**src/rtl/decode_if.sv**
```systemverilog
// decode_if: IF/ID inputs, write-back port and ID/EX outputs of the decode stage
interface decode_if;
  logic [31:0] instr_if_id;
  logic [31:0] pc_plus4_if_id;
  logic        valid_if_id;
  logic        flush;
  logic        wb_we;
  logic [4:0]  wb_addr;
  logic [31:0] wb_data;
  logic [31:0] read_data_1_id_ex;
  logic [31:0] read_data_2_id_ex;
  logic [31:0] extended_branch_offset_id_ex;
  logic [31:0] supposed_next_address_id_ex;
  logic [4:0]  next_instruction_20_16_id_ex;
  logic [4:0]  next_instruction_15_11_id_ex;
  logic [1:0]  ctrl_aluOp_id_ex;
  logic        ctrl_aluSrc_id_ex;
  logic        ctrl_regDest_id_ex;
  logic        ctrl_branch_id_ex;
  logic        ctrl_memRead_id_ex;
  logic        ctrl_memWrite_id_ex;
  logic        ctrl_regWrite_id_ex;
  logic        ctrl_memToReg_id_ex;
  logic        valid_id_ex;
  logic        stall;
  modport master (
    output instr_if_id, pc_plus4_if_id, valid_if_id, flush, wb_we, wb_addr, wb_data,
    input  read_data_1_id_ex, read_data_2_id_ex, extended_branch_offset_id_ex,
           supposed_next_address_id_ex, next_instruction_20_16_id_ex,
           next_instruction_15_11_id_ex, ctrl_aluOp_id_ex, ctrl_aluSrc_id_ex,
           ctrl_regDest_id_ex, ctrl_branch_id_ex, ctrl_memRead_id_ex,
           ctrl_memWrite_id_ex, ctrl_regWrite_id_ex, ctrl_memToReg_id_ex,
           valid_id_ex, stall
  );
  modport slave (
    input  instr_if_id, pc_plus4_if_id, valid_if_id, flush, wb_we, wb_addr, wb_data,
    output read_data_1_id_ex, read_data_2_id_ex, extended_branch_offset_id_ex,
           supposed_next_address_id_ex, next_instruction_20_16_id_ex,
           next_instruction_15_11_id_ex, ctrl_aluOp_id_ex, ctrl_aluSrc_id_ex,
           ctrl_regDest_id_ex, ctrl_branch_id_ex, ctrl_memRead_id_ex,
           ctrl_memWrite_id_ex, ctrl_regWrite_id_ex, ctrl_memToReg_id_ex,
           valid_id_ex, stall
  );
endinterface

```
**src/rtl/decode_stage.sv**
```systemverilog
// decode_stage: MIPS-style ID stage with register file, control decode and ID/EX register.
// Define DECODE_HAZARD_DETECT_EN to enable load-use stall detection.
module decode_stage (
  input logic   clk,
  input logic   reset,
  decode_if.slave d
);
  logic [31:0] rf [32];
  logic [5:0]  op;
  logic [4:0]  rs, rt;
  logic        is_r, is_lw, is_sw, is_beq, is_addi, known, bubble, load_use;
  logic [31:0] rd1, rd2;
  always_comb begin
    op      = d.instr_if_id[31:26];
    rs      = d.instr_if_id[25:21];
    rt      = d.instr_if_id[20:16];
    is_r    = op == 6'h00;
    is_lw   = op == 6'h23;
    is_sw   = op == 6'h2b;
    is_beq  = op == 6'h04;
    is_addi = op == 6'h08;
    known   = is_r | is_lw | is_sw | is_beq | is_addi;
    // a register written this cycle is forwarded straight to the read port
    rd1 = rs == 5'd0 ? 32'd0 : (d.wb_we && d.wb_addr == rs) ? d.wb_data : rf[rs];
    rd2 = rt == 5'd0 ? 32'd0 : (d.wb_we && d.wb_addr == rt) ? d.wb_data : rf[rt];
  end
`ifdef DECODE_HAZARD_DETECT_EN
  assign load_use = d.ctrl_memRead_id_ex & d.valid_id_ex & (d.next_instruction_20_16_id_ex != 5'd0) &
                    ((d.next_instruction_20_16_id_ex == rs) |
                     ((is_r | is_sw | is_beq) & (d.next_instruction_20_16_id_ex == rt)));
`else
  assign load_use = 1'b0;
`endif
  assign d.stall = d.valid_if_id & ~d.flush & load_use;
  assign bubble  = d.flush | ~d.valid_if_id | d.stall;
  always_ff @(posedge clk or negedge reset)
    if (!reset)
      for (int i = 0; i < 32; i++) rf[i] <= '0;
    else if (d.wb_we && d.wb_addr != 5'd0)
      rf[d.wb_addr] <= d.wb_data;
  always_ff @(posedge clk or negedge reset)
    if (!reset) begin
      d.read_data_1_id_ex            <= '0;
      d.read_data_2_id_ex            <= '0;
      d.extended_branch_offset_id_ex <= '0;
      d.supposed_next_address_id_ex  <= '0;
      d.next_instruction_20_16_id_ex <= '0;
      d.next_instruction_15_11_id_ex <= '0;
      d.ctrl_aluOp_id_ex             <= '0;
      d.ctrl_aluSrc_id_ex            <= 1'b0;
      d.ctrl_regDest_id_ex           <= 1'b0;
      d.ctrl_branch_id_ex            <= 1'b0;
      d.ctrl_memRead_id_ex           <= 1'b0;
      d.ctrl_memWrite_id_ex          <= 1'b0;
      d.ctrl_regWrite_id_ex          <= 1'b0;
      d.ctrl_memToReg_id_ex          <= 1'b0;
      d.valid_id_ex                  <= 1'b0;
    end else begin
      d.read_data_1_id_ex            <= rd1;
      d.read_data_2_id_ex            <= rd2;
      d.extended_branch_offset_id_ex <= {{16{d.instr_if_id[15]}}, d.instr_if_id[15:0]};
      d.supposed_next_address_id_ex  <= d.pc_plus4_if_id;
      d.next_instruction_20_16_id_ex <= rt;
      d.next_instruction_15_11_id_ex <= d.instr_if_id[15:11];
      d.ctrl_aluOp_id_ex             <= bubble ? 2'b00 : {is_r, is_beq};
      d.ctrl_aluSrc_id_ex            <= ~bubble & (is_lw | is_sw | is_addi);
      d.ctrl_regDest_id_ex           <= ~bubble & is_r;
      d.ctrl_branch_id_ex            <= ~bubble & is_beq;
      d.ctrl_memRead_id_ex           <= ~bubble & is_lw;
      d.ctrl_memWrite_id_ex          <= ~bubble & is_sw;
      d.ctrl_regWrite_id_ex          <= ~bubble & (is_r | is_lw | is_addi);
      d.ctrl_memToReg_id_ex          <= ~bubble & is_lw;
      d.valid_id_ex                  <= ~bubble & known;
    end
endmodule

```
**src/flat_wrapper.sv**
```systemverilog
// flat-port wrapper written by rule: the top's interface ports become plain ports
module decode_stage_flat 
  (clk, reset, d_instr_if_id, d_pc_plus4_if_id, d_valid_if_id, d_flush, d_wb_we, d_wb_addr, d_wb_data, d_read_data_1_id_ex, d_read_data_2_id_ex, d_extended_branch_offset_id_ex, d_supposed_next_address_id_ex, d_next_instruction_20_16_id_ex, d_next_instruction_15_11_id_ex, d_ctrl_aluOp_id_ex, d_ctrl_aluSrc_id_ex, d_ctrl_regDest_id_ex, d_ctrl_branch_id_ex, d_ctrl_memRead_id_ex, d_ctrl_memWrite_id_ex, d_ctrl_regWrite_id_ex, d_ctrl_memToReg_id_ex, d_valid_id_ex, d_stall);
  decode_if d_i ();
  input logic clk;
  input logic reset;
  input wire logic [$bits(d_i.instr_if_id)-1:0] d_instr_if_id;
  input wire logic [$bits(d_i.pc_plus4_if_id)-1:0] d_pc_plus4_if_id;
  input wire logic [$bits(d_i.valid_if_id)-1:0] d_valid_if_id;
  input wire logic [$bits(d_i.flush)-1:0] d_flush;
  input wire logic [$bits(d_i.wb_we)-1:0] d_wb_we;
  input wire logic [$bits(d_i.wb_addr)-1:0] d_wb_addr;
  input wire logic [$bits(d_i.wb_data)-1:0] d_wb_data;
  output wire logic [$bits(d_i.read_data_1_id_ex)-1:0] d_read_data_1_id_ex;
  output wire logic [$bits(d_i.read_data_2_id_ex)-1:0] d_read_data_2_id_ex;
  output wire logic [$bits(d_i.extended_branch_offset_id_ex)-1:0] d_extended_branch_offset_id_ex;
  output wire logic [$bits(d_i.supposed_next_address_id_ex)-1:0] d_supposed_next_address_id_ex;
  output wire logic [$bits(d_i.next_instruction_20_16_id_ex)-1:0] d_next_instruction_20_16_id_ex;
  output wire logic [$bits(d_i.next_instruction_15_11_id_ex)-1:0] d_next_instruction_15_11_id_ex;
  output wire logic [$bits(d_i.ctrl_aluOp_id_ex)-1:0] d_ctrl_aluOp_id_ex;
  output wire logic [$bits(d_i.ctrl_aluSrc_id_ex)-1:0] d_ctrl_aluSrc_id_ex;
  output wire logic [$bits(d_i.ctrl_regDest_id_ex)-1:0] d_ctrl_regDest_id_ex;
  output wire logic [$bits(d_i.ctrl_branch_id_ex)-1:0] d_ctrl_branch_id_ex;
  output wire logic [$bits(d_i.ctrl_memRead_id_ex)-1:0] d_ctrl_memRead_id_ex;
  output wire logic [$bits(d_i.ctrl_memWrite_id_ex)-1:0] d_ctrl_memWrite_id_ex;
  output wire logic [$bits(d_i.ctrl_regWrite_id_ex)-1:0] d_ctrl_regWrite_id_ex;
  output wire logic [$bits(d_i.ctrl_memToReg_id_ex)-1:0] d_ctrl_memToReg_id_ex;
  output wire logic [$bits(d_i.valid_id_ex)-1:0] d_valid_id_ex;
  output wire logic [$bits(d_i.stall)-1:0] d_stall;
  assign d_i.instr_if_id = d_instr_if_id;
  assign d_i.pc_plus4_if_id = d_pc_plus4_if_id;
  assign d_i.valid_if_id = d_valid_if_id;
  assign d_i.flush = d_flush;
  assign d_i.wb_we = d_wb_we;
  assign d_i.wb_addr = d_wb_addr;
  assign d_i.wb_data = d_wb_data;
  assign d_read_data_1_id_ex = d_i.read_data_1_id_ex;
  assign d_read_data_2_id_ex = d_i.read_data_2_id_ex;
  assign d_extended_branch_offset_id_ex = d_i.extended_branch_offset_id_ex;
  assign d_supposed_next_address_id_ex = d_i.supposed_next_address_id_ex;
  assign d_next_instruction_20_16_id_ex = d_i.next_instruction_20_16_id_ex;
  assign d_next_instruction_15_11_id_ex = d_i.next_instruction_15_11_id_ex;
  assign d_ctrl_aluOp_id_ex = d_i.ctrl_aluOp_id_ex;
  assign d_ctrl_aluSrc_id_ex = d_i.ctrl_aluSrc_id_ex;
  assign d_ctrl_regDest_id_ex = d_i.ctrl_regDest_id_ex;
  assign d_ctrl_branch_id_ex = d_i.ctrl_branch_id_ex;
  assign d_ctrl_memRead_id_ex = d_i.ctrl_memRead_id_ex;
  assign d_ctrl_memWrite_id_ex = d_i.ctrl_memWrite_id_ex;
  assign d_ctrl_regWrite_id_ex = d_i.ctrl_regWrite_id_ex;
  assign d_ctrl_memToReg_id_ex = d_i.ctrl_memToReg_id_ex;
  assign d_valid_id_ex = d_i.valid_id_ex;
  assign d_stall = d_i.stall;
  decode_stage u_core (.clk(clk), .reset(reset), .d(d_i));
endmodule
```
**config.mk**
```make
export PLATFORM = ihp-sg13g2
export DESIGN_NAME = decode_stage_flat
export DESIGN_NICKNAME = d
export VERILOG_FILES = /design/src/rtl/decode_if.sv /design/src/rtl/decode_stage.sv /design/src/flat_wrapper.sv
export SDC_FILE = /design/constraint.sdc
export NUM_CORES = 2
export LEC_CHECK = 0
export BUFFER_PORTS_ARGS = -buffer_cell sg13g2_buf_2
export CAP_MARGIN = 25
export CORE_UTILIZATION = 30
export DETAILED_ROUTE_END_ITERATION = 7
export MAX_ROUTING_LAYER = Metal4
export PLACE_DENSITY = 0.55
export SLEW_MARGIN = 5
export SYNTH_ARGS = -nofsm -noshare
export SYNTH_HDL_FRONTEND = slang
export SYNTH_SLANG_ARGS = --single-unit
```
**constraint.sdc**
```tcl
create_clock -name clk -period 1.9 [get_ports clk]
set_input_delay 0.285 -clock clk [delete_from_list [all_inputs] [get_ports clk]]
set_output_delay 0.285 -clock clk [all_outputs]
set_load 0.05 [all_outputs]
```
**ihp-sg13g2_excerpts/config.mk**
```make
# From ihp-sg13g2/config.mk (excerpt)
# The design's config.mk overrides what is set with ?=.
export DONT_USE_CELLS += \
sg13g2_lgcp_1 \
sg13g2_sighold \
sg13g2_slgcp_1 \
sg13g2_dfrbp_2
export IO_PLACER_V ?= Metal2
export IO_PLACER_H ?= Metal3
export MIN_ROUTING_LAYER    ?= Metal2
export MAX_ROUTING_LAYER    ?= Metal5
```
**ihp-sg13g2_excerpts/tech.lef**
```lef
# From ihp-sg13g2/lef/sg13g2_tech.lef (excerpt)
LAYER Metal1
  TYPE ROUTING ;
  DIRECTION HORIZONTAL ;
  PITCH 0.42 ;
  WIDTH 0.16 ;
END Metal1
LAYER Metal2
  TYPE ROUTING ;
  DIRECTION VERTICAL ;
  PITCH 0.48 ;
  WIDTH 0.20 ;
END Metal2
LAYER Metal3
  TYPE ROUTING ;
  DIRECTION HORIZONTAL ;
  PITCH 0.42 ;
  WIDTH 0.20 ;
END Metal3
LAYER Metal4
  TYPE ROUTING ;
  DIRECTION VERTICAL ;
  PITCH 0.48 ;
  WIDTH 0.20 ;
END Metal4
LAYER Metal5
  TYPE ROUTING ;
  DIRECTION HORIZONTAL ;
  PITCH 0.42 ;
  WIDTH 0.20 ;
END Metal5
# From ihp-sg13g2/lef/sg13g2_stdcell.lef (excerpt)
SITE CoreSite
  CLASS CORE ;
  SIZE 0.48 BY 3.78 ;
END CoreSite
```
**ihp-sg13g2_excerpts/setRC.tcl**
```tcl
# From ihp-sg13g2/setRC.tcl (excerpt)
# Resistance in kohm and capacitance in pF, per um of wire. Final timing uses extracted values instead.
set_layer_rc -layer Metal2 -resistance 2.53519E-03 -capacitance 1.69121E-04
set_layer_rc -layer Metal3 -resistance 1.54329E-03 -capacitance 1.82832E-04
set_layer_rc -layer Metal4 -resistance 6.31424E-04 -capacitance 1.66454E-04
set_layer_rc -layer Metal5 -resistance 6.84051E-04 -capacitance 8.57431E-05
set_wire_rc -signal -resistance 2.07259E-03 -capacitance 1.73072E-04
set_wire_rc -clock -resistance 2.48603E-03 -capacitance 1.44812E-04
```
**ihp-sg13g2_excerpts/cells.lib**
```liberty
/* An excerpt, not the whole library; the values are those that the flow read. It holds, for a
   selection of cell families, the type with the most total area after synthesis. It also covers
   part of the worst setup path after synthesis. Delay tables are given for some arcs of that path.
   Of an arc's conditions, only those that set its delay on the path are kept. Further tables are
   examples, with their first few index points only. Everything else is left out. */
/* ihp-sg13g2/lib/sg13g2_stdcell_typ_1p20V_25C.lib */
library (sg13g2_stdcell_typ_1p20V_25C) {
  delay_model : table_lookup;
  capacitive_load_unit (1,pf);
  leakage_power_unit : "1pW";
  time_unit : "1ns";
  voltage_unit : "1V";
  input_threshold_pct_fall : 50;
  input_threshold_pct_rise : 50;
  nom_temperature : 25;
  nom_voltage : 1.2;
  output_threshold_pct_fall : 50;
  output_threshold_pct_rise : 50;
  slew_lower_threshold_pct_fall : 20;
  slew_lower_threshold_pct_rise : 20;
  slew_upper_threshold_pct_fall : 80;
  slew_upper_threshold_pct_rise : 80;
  operating_conditions (sg13g2_stdcell_typ_1p20V_25C) {
    process : 1;
    temperature : 25;
    voltage : 1.2;
  }
  lu_table_template (TIMING_DELAY_7x7ds1) {
    variable_1 : input_net_transition;
    variable_2 : total_output_net_capacitance;
  }
  power_lut_template (passive_POWER_7x1ds1) {
    variable_1 : input_transition_time;
  }
  cell (sg13g2_a221oi_1) {
    area : 14.5152;
    cell_leakage_power : 157.856;
    pin (Y) {
      direction : "output";
      function : "!((A1*A2)+(B1*B2)+C1)";
    }
    pin (A1) {
      direction : "input";
      capacitance : 0.00296655;
    }
    pin (A2) {
      direction : "input";
      capacitance : 0.00300247;
    }
    pin (B1) {
      direction : "input";
      capacitance : 0.00292453;
    }
    pin (B2) {
      direction : "input";
      capacitance : 0.00302059;
    }
    pin (C1) {
      direction : "input";
      capacitance : 0.0028559;
    }
  }
  cell (sg13g2_buf_2) {
    area : 9.072;
    pin (X) {
      direction : "output";
      function : "A";
      timing () {
        related_pin : "A";
        timing_sense : positive_unate;
        timing_type : combinational;
        cell_rise (TIMING_DELAY_7x7ds1) {
          index_1 ("0.0186, 0.0966, 0.174, 0.3294, 0.6408, 1.263, 2.5074");
          index_2 ("0.001, 0.0468, 0.078, 0.1296, 0.216, 0.36, 0.6");
          values ( \
            "0.0560683, 0.126202, 0.169967, 0.241918, 0.362315, 0.562233, 0.895548", \
            "0.0935084, 0.164723, 0.20844, 0.280341, 0.400506, 0.601202, 0.934418", \
            "0.117733, 0.190429, 0.234213, 0.306203, 0.42641, 0.626761, 0.960431", \
            "0.152792, 0.229717, 0.272788, 0.344359, 0.46425, 0.664215, 0.997503", \
            "0.200937, 0.287749, 0.330368, 0.401223, 0.520785, 0.719891, 1.05289", \
            "0.26609, 0.368462, 0.411913, 0.48229, 0.601108, 0.800279, 1.13212", \
            "0.354724, 0.48041, 0.528316, 0.600564, 0.719995, 0.917843, 1.24889" \
          );
        }
      }
    }
    pin (A) {
      direction : "input";
      capacitance : 0.00261926;
    }
  }
  cell (sg13g2_buf_8) {
    area : 23.5872;
    cell_leakage_power : 692.69;
    pin (X) {
      direction : "output";
      function : "A";
    }
    pin (A) {
      direction : "input";
      capacitance : 0.00856578;
    }
  }
  cell (sg13g2_dfrbpq_1) {
    area : 48.9888;
    cell_leakage_power : 510.516;
    pin (Q) {
      direction : "output";
      function : "IQ";
    }
    pin (CLK) {
      direction : "input";
      capacitance : 0.00276968;
      internal_power () {
        rise_power (passive_POWER_7x1ds1) {
          index_1 ("0.0186, 0.0966, 0.174");
          values ( \
            "0.0110468, 0.0106605, 0.0106869" \
          );
        }
      }
    }
    pin (D) {
      direction : "input";
      capacitance : 0.00141962;
    }
    pin (RESET_B) {
      direction : "input";
      capacitance : 0.00508666;
    }
    ff (IQ,IQN) {
      clear : "RESET_B'";
      clocked_on : "CLK";
      next_state : "D";
    }
  }
  cell (sg13g2_mux2_1) {
    area : 18.144;
    cell_leakage_power : 246.339;
    pin (X) {
      direction : "output";
      function : "(!S*A0)+(S*A1)";
    }
    pin (A0) {
      direction : "input";
      capacitance : 0.00278055;
    }
    pin (A1) {
      direction : "input";
      capacitance : 0.00288461;
    }
    pin (S) {
      direction : "input";
      capacitance : 0.00505031;
    }
  }
  cell (sg13g2_mux4_1) {
    area : 38.1024;
    pin (X) {
      direction : "output";
      function : "(A0*(!S0*!S1))+(A1*(S0*!S1))+(A2*(!S0*S1))+(A3*(S0*S1))";
      timing () {
        related_pin : "S0";
        timing_sense : negative_unate;
        timing_type : combinational;
        when : "(A2 * !A3 * S1)";
        cell_fall (TIMING_DELAY_7x7ds1) {
          index_1 ("0.0186, 0.0966, 0.174, 0.3294, 0.6408, 1.263, 2.5074");
          index_2 ("0.001, 0.0234, 0.039, 0.0648, 0.108, 0.18, 0.3");
          values ( \
            "0.194835, 0.275779, 0.316005, 0.376246, 0.473544, 0.633285, 0.898353", \
            "0.234428, 0.315231, 0.355565, 0.416041, 0.513167, 0.672991, 0.938279", \
            "0.259685, 0.3404, 0.380296, 0.440952, 0.538142, 0.697789, 0.963171", \
            "0.296848, 0.377372, 0.417106, 0.477745, 0.574825, 0.734406, 0.999884", \
            "0.352369, 0.433161, 0.472763, 0.533236, 0.630368, 0.789764, 1.05485", \
            "0.432988, 0.514317, 0.554269, 0.61458, 0.711835, 0.871289, 1.13639", \
            "0.545097, 0.628162, 0.66899, 0.729649, 0.827378, 0.987331, 1.25271" \
          );
        }
      }
    }
    pin (A0) {
      direction : "input";
      capacitance : 0.0027824;
    }
    pin (A1) {
      direction : "input";
      capacitance : 0.00275974;
    }
    pin (A2) {
      direction : "input";
      capacitance : 0.00278105;
    }
    pin (A3) {
      direction : "input";
      capacitance : 0.00284281;
    }
    pin (S0) {
      direction : "input";
      capacitance : 0.00824878;
    }
    pin (S1) {
      direction : "input";
      capacitance : 0.00501805;
    }
  }
  cell (sg13g2_nor2b_1) {
    area : 9.072;
    pin (Y) {
      direction : "output";
      function : "!(A+!B_N)";
      timing () {
        related_pin : "B_N";
        timing_sense : positive_unate;
        timing_type : combinational;
        cell_rise (TIMING_DELAY_7x7ds1) {
          index_1 ("0.0186, 0.0966, 0.174, 0.3294, 0.6408, 1.263, 2.5074");
          index_2 ("0.001, 0.0234, 0.039, 0.0648, 0.108, 0.18, 0.3");
          values ( \
            "0.0718906, 0.203199, 0.292994, 0.441362, 0.689935, 1.10338, 1.79305", \
            "0.105429, 0.236985, 0.327056, 0.475574, 0.724119, 1.13847, 1.82787", \
            "0.126989, 0.258726, 0.348764, 0.49739, 0.746092, 1.15988, 1.85035", \
            "0.15766, 0.290193, 0.380441, 0.529099, 0.777586, 1.19165, 1.88131", \
            "0.199678, 0.335331, 0.425212, 0.574097, 0.822785, 1.23694, 1.92687", \
            "0.257633, 0.399417, 0.489182, 0.638048, 0.887326, 1.3009, 1.99071", \
            "0.33249, 0.488753, 0.578974, 0.728364, 0.977157, 1.39116, 2.08124" \
          );
        }
      }
    }
    pin (A) {
      direction : "input";
      capacitance : 0.00292348;
    }
    pin (B_N) {
      direction : "input";
      capacitance : 0.00226593;
    }
  }
  cell (sg13g2_o21ai_1) {
    area : 9.072;
    cell_leakage_power : 126.64;
    pin (Y) {
      direction : "output";
      function : "!((A1+A2)*B1)";
    }
    pin (A1) {
      direction : "input";
      capacitance : 0.00337155;
    }
    pin (A2) {
      direction : "input";
      capacitance : 0.0033406;
    }
    pin (B1) {
      direction : "input";
      capacitance : 0.00320963;
    }
  }
}
```
; ---- After elaboration in Yosys (flattened, before gate mapping)
; Index checks and enable logic that the tools add are counted.
; W data, S select, Z words.
[totals]
register_bits = 1155
in_bits = 106
elab_cells = 98
[classes]
order_cmp = 4
eq_ne = 6
muxes = 14
n_bitwise = 20
n_reduce_logical = 8
[op_table]
columns = cell, count
row1 = $bwmux W1024, 1
row2 = $bmux W32 S5, 2
row3 = $mux W32, 9
row4 = $demux W32 S5, 1
row5 = $ge A6 B6 Y1 const B, 3
row6 = $not A5 Y6, 3
row7 = $eq A6 B6 Y1 const B, 2
row8 = $eq A5 B5 Y1, 2
row9 = $logic_not A5 Y1, 2
row10 = $or A1 B1 Y1, 8
row11 = $and A1 B1 Y1, 7
row12 = $eq A6 B3 Y1 const B, 1
row13 = $eq A6 B4 Y1 const B, 1
row14 = $logic_not A6 Y1, 1
row15 = $lt A6 B1 Y1 const B, 1
row16 = $reduce_bool A5 Y1, 1
row17 = $logic_and A1 B1 Y1, 4
row18 = $mux W2, 1
row19 = $not A1 Y1, 2

; ---- Logic depth before layout (Yosys ltp)
[depth]
word_depth = 6
ltp_mapped = 10
depth_no_buf = 6

; ---- Least setup slack after synthesis
; OpenSTA, ideal clock, no wires.
[synth_timing]
kind = in2reg
from = input d_instr_if_id[18]
to = register, netlist name u_core.d.read_data_2_id_ex[25]
t_arrival_ps = 1268
required_ps = 1775
slack_ps = 507
cell_stages = 7
path_buffers = 3
path_cell_list = buf_8 -> buf_4 -> buf_2 -> mux4_1 -> a221oi_1 -> nor2b_1 -> a21oi_1
[synth_between]
elab_chain_len = 6
elab_cells_between_ends = 9
classes_between = eq/ne (1) / mux (5) / bitwise (1) / reduce/logical (2)
[synth_lines]
columns = item, line_no
row1 = start: declaration, flat_wrapper.sv:7  ; input wire logic [$bits(d_i.instr_if_id)-1:0] d_instr_if_id;
row2 = $not A5 Y6 (implied by the code), decode_stage.sv:25  ; rd2 = rt == 5'd0 ? 32'd0 : (d.wb_we && d.wb_addr == rt) ? d.wb_data : rf[rt];
row3 = $bmux W32 S5, decode_stage.sv:25
row4 = $mux W32 (implied by the code) (2 in series), decode_stage.sv:25
row5 = $mux W32, decode_stage.sv:25
row6 = $mux W32 (*), decode_stage.sv:25
row7 = named net u_core.rd2[25], decode_stage.sv:12  ; logic [31:0] rd1, rd2;
; Mark *: on every way through the listed nets, which the timed path passes. The rest lies on a longest branch. The select of a mux whose other input is x is not followed.
; A chain may end at the register's enable or synchronous reset.

; ---- Worst setup path after layout
[layout_timing]
from = input d_instr_if_id[19]
to = register, netlist name u_core.d.read_data_2_id_ex[2]
[layout_between]
elab_chain_len = 6
elab_cells_between_ends = 9
classes_between = eq/ne (1) / mux (5) / bitwise (1) / reduce/logical (2)
[layout_lines]
columns = item, line_no
row1 = $not A5 Y6 (implied by the code), decode_stage.sv:25
row2 = $bmux W32 S5, decode_stage.sv:25
row3 = $mux W32 (implied by the code) (2 in series), decode_stage.sv:25
row4 = $mux W32, decode_stage.sv:25
row5 = $mux W32 (*), decode_stage.sv:25
row6 = named net u_core.rd2[2], decode_stage.sv:12
; Marked as above.

; ---- Cells and area after synthesis, for the excerpt's cell types
[synth_cells_by_type]
columns = cell_type, count, total_area_um2
row1 = dfrbpq_1, 1116, 54671.5
row2 = mux2_1, 1125, 20412.0
row3 = mux4_1, 411, 15660.1
row4 = buf_8, 87, 2052.1
row5 = o21ai_1, 157, 1424.3
row6 = a221oi_1, 81, 1175.7
row7 = buf_2, 124, 1124.9
row8 = nor2b_1, 37, 335.7
row9 = types not in the excerpt (32), 1091, 10330.1
row10 = all cells, 4229, 107186.4

; ---- Slew, load and delay along the worst setup path after synthesis
; OpenSTA, ideal clock, no wires.
[synth_path_start]
kind = in2reg
input_arrival_ns = 0.2850
[synth_path_arcs]
columns = cell_type, pins, edge_in_out, input_transition_ns, fanout, output_load_pF, cell_delay_ns
row1 = buf_8, A -> X, rise -> rise, 0.0000, 9, 0.0500, 0.0660
row2 = buf_4, A -> X, rise -> rise, 0.0373, 9, 0.0481, 0.1194
row3 = buf_2, A -> X, rise -> rise, 0.0643, 10, 0.0983, 0.2208
row4 = mux4_1, S0 -> X, rise -> fall, 0.2082, 1, 0.0030, 0.2749
row5 = a221oi_1, B2 -> Y, fall -> rise, 0.0411, 1, 0.0023, 0.1272
row6 = nor2b_1, B_N -> Y, rise -> rise, 0.0996, 1, 0.0031, 0.1186
row7 = a21oi_1, A2 -> Y, rise -> fall, 0.0474, 1, 0.0014, 0.0562
[synth_capture]
t_arrival_ns = 1.2682
required_ns = 1.7751
slack_ns = 0.5069

==> flow_summary.json <==
{
  "outcome": "finished with violations",
  "violations": "fanout limit",
  "stdcell_count": 5317,
  "fin_area_mm2": 0.125,
  "period_share_pct": 94.5,
  "ys_ff_latch": 1116,
  "hold_path.class": "in -> reg",
  "cts.clk_slew.worst_paths_ps": 30,
  "htreeDepth": 5,
  "crit_chain": "buf_2 > buf_16 > buf_4 > buf_1 > nor2b_1 > buf_4 > buf_1 > nand2b_1 > o21ai_1 > nor4_1 > nor3_1 > nor2_1",
  "synth_top_area_share_pct": 51.0,
  "tap_cells": 0,
  "rsz0062_at_grt": "false",
  "critPathSlowestCell": "buf_1",
  "drt_wl_total_um": 322000,
  "clk_latency_ps": 440,
  "r2r_setup_slack_ps": 580,
  "whs_ps": 110,
  "synth_nets": 4335,
  "finalHoldViolCount": 0,
  "cts_tree": "done",
  "fmax_ghz": 0.557,
  "p_leak_nw": 15400,
  "avgSynthCellArea_um2": 25.3,
  "metal3WireLength_um": 163000,
  "groute.usage.overall_pct": 13.9,
  "place.gp.congestion": 0.623,
  "cp_slowest_stage_delay_ps": 380,
  "die_x_um": 633,
  "rr_endpoint": "u_core.d.read_data_1_id_ex[25]",
  "startpoint": "d_instr_if_id[19]",
  "initial_core_util_pct": 30.2,
  "route.detailed.drc": 0,
  "yosysSeqAreaShare_pct": 51.0,
  "synth_top_area_cell": "dfrbpq_1",
  "drive_gt1_share_pct": 19.1,
  "firstDrtPassIters": 4,
  "crit_end": "u_core.d.read_data_2_id_ex[2]",
  "place_ws_ps": -282,
  "placed_area_mm2": 0.115,
  "synth_area_leaders": "dfrbpq_1, mux2_1, mux4_1",
  "die_h_um": 633,
  "p_per_area_mw_per_mm2": 577,
  "synthCells": 4229,
  "die_area_mm2": 0.400,
  "max-vdd-ir-drop_mv": 19.2,
  "drtIter0Drc": 2747,
  "grt_pass1_vias": 43900,
  "cp-start-kind": "input port",
  "crit_type": "in -> reg",
  "area_growth_pct": 17.0,
  "crit_required_ps": 2220,
  "antenna_found_initial": 4,
  "detailed_place_hpwl_um": 246000,
  "metal4WireLength_um": 8680,
  "drv_fanout": 1,
  "skew_ps": 16.8,
  "rows": 157,
  "root_buffer": "buf_16",
  "critPathArrivalTime_ps": 2110,
  "end_kind": "flop",
  "maxCapViolations": 0,
  "cp_max_fo": 8,
  "grt_pass1_wl_um": 438000,
  "drv_slew": 0,
  "yosysMostFrequentCell": "mux2_1",
  "synthFlopType": "dfrbpq_1",
  "clock-sinks": 1116,
  "cts_resized": 0,
  "worst_pin_slew_ps": 458,
  "grt_max_degree": 17,
  "syn_area_mm2": 0.107,
  "wire_per_inst_um": 60.6,
  "postCtsSetupRepairBufs": 0,
  "dp_cells": 5045,
  "via_count": 41100,
  "finalWorstSetupSlack_ps": 104,
  "slew_headroom_pct": 81.7,
  "io_pins": 255,
  "post_drt_via_cell_ratio": 7.72,
  "core_area_mm2": 0.354,
  "wl_metal2_um": 151000,
  "grt-ovfl-total": 0,
  "synthTopCellsByCount": "mux2_1, dfrbpq_1, mux4_1",
  "post-route-min-period_ps": 1800,
  "ant_nets": 0,
  "port_buffers": 253,
  "cts.path.max_buffers": 4,
  "min_from": "d_wb_data[12]",
  "r2r_cells": 7,
  "fin_setup_tns_ps": 0,
  "cts_made_buffers": 189,
  "ys_warn_count": 1,
  "crit-reg2reg-launch": "u_core.rf[921]",
  "setup_viol": 0,
  "nNetsFinal": 5410,
  "ys_types": 40
}
==> logic make-up (layout without fill, tap and decap cells) <==
kind of cell    after synthesis  in the layout  synth area share [%]
mux                        1536           1536                  33.7
flops                      1116           1116                  51.0
simple gates                631            631                  5.19
buf+inv                     558           1645                  6.26
compound gates              377            377                  3.75
xor+xnor                     10             10                 0.135
other cells                   1              2               0.00677
==> layer usage <==
layer	track usage (%)	part of all wire [%]	vias to the layer above
Metal1	-	-	19300
Metal2	21.8	47	20700
Metal3	18.5	51	1057
Metal4	0.183	2.7	0
Metal5	-	0	-
==> placed cells by master, fill, tap and decap left out, drive strengths merged, types with 19 or more instances in the layout <==
master,n
a22oi,78
nand4,24
nand3,58
a221oi,81
buf,1555
o21ai,157
nand2b,121
and2,19
dlygate4sd3,68
dfrbpq,1116
nor4,25
mux4,411
mux2,1125
inv,22
nor2,164
nand2,87
nor2b,39
nor3,55
a21oi,55
==> worst min path at each step <==
stage | endpoint | slack (ps) | cells after the start
floorplan | u_core.rf[981] | 300 | 1
global placement | u_core.rf[981] | 310 | 1
detailed placement | u_core.rf[981] | 310 | 1
CTS | u_core.rf[307] | 1 | 2
global route | u_core.rf[649] | 4 | 2
finish | u_core.rf[364] | 110 | 2
==> cell type report <==
type / count / area, um2
antenna: 1 / 5.44
multi-input combinational: 2554 / 45800
tie: 1 / 7.26
clock inverter: 1 / 5.44
inverter: 21 / 131
sequential: 1116 / 54700
timing repair buffer: 1421 / 15600
fill: 21300 / 229000
clock buffer: 202 / 9140
==> power breakdown <==
| part | internal, mW | total, mW | switching (mW) |
|---|---|---|---|
| registers | 37.4 | 39.7 | 2.31 |
| logic | 5.34 | 9.33 | 3.99 |
| clock network | 15.4 | 23.4 | 7.91 |
| total | 58.2 | 72.4 | 14.2 |
==> sequential cells by signal, indices dropped and copies added (netlist names) <==
signal and cells:
u_core.d.ctrl_memWrite_id_ex 1, u_core.d.valid_id_ex 1, u_core.d.supposed_next_address_id_ex 32, u_core.rf 992, u_core.d.ctrl_regWrite_id_ex 1, u_core.d.ctrl_aluSrc_id_ex 1, u_core.d.ctrl_aluOp_id_ex 2, u_core.d.next_instruction_20_16_id_ex 5
u_core.d.read_data_2_id_ex 32, u_core.d.ctrl_memRead_id_ex 1, u_core.d.extended_branch_offset_id_ex 16, u_core.d.read_data_1_id_ex 32
==> critical path, delay by kind of cell <==
family | cells | cell delay (ps)
simple gates | 5 | 620
compound gates | 1 | 60
buf+inv | 6 | 1120
==> through the flow <==
stage / utilization [%] / total power [mW]
6_report: 35.4 / 72.4
5_1_grt: 35.4 / 74.2
4_1_cts: 35.4 / 72.3
3_5_place_dp: 32.5 / 49.0
3_3_place_gp: 32.5 / 48.9
2_1_floorplan: - / 45.5
==> what timing repair did <==
action                     CTS  global route
hold endpoints to repair    80             2
hold buffers                67             1
setup endpoints to repair    0             0
(Power assumes the default switching activity.)
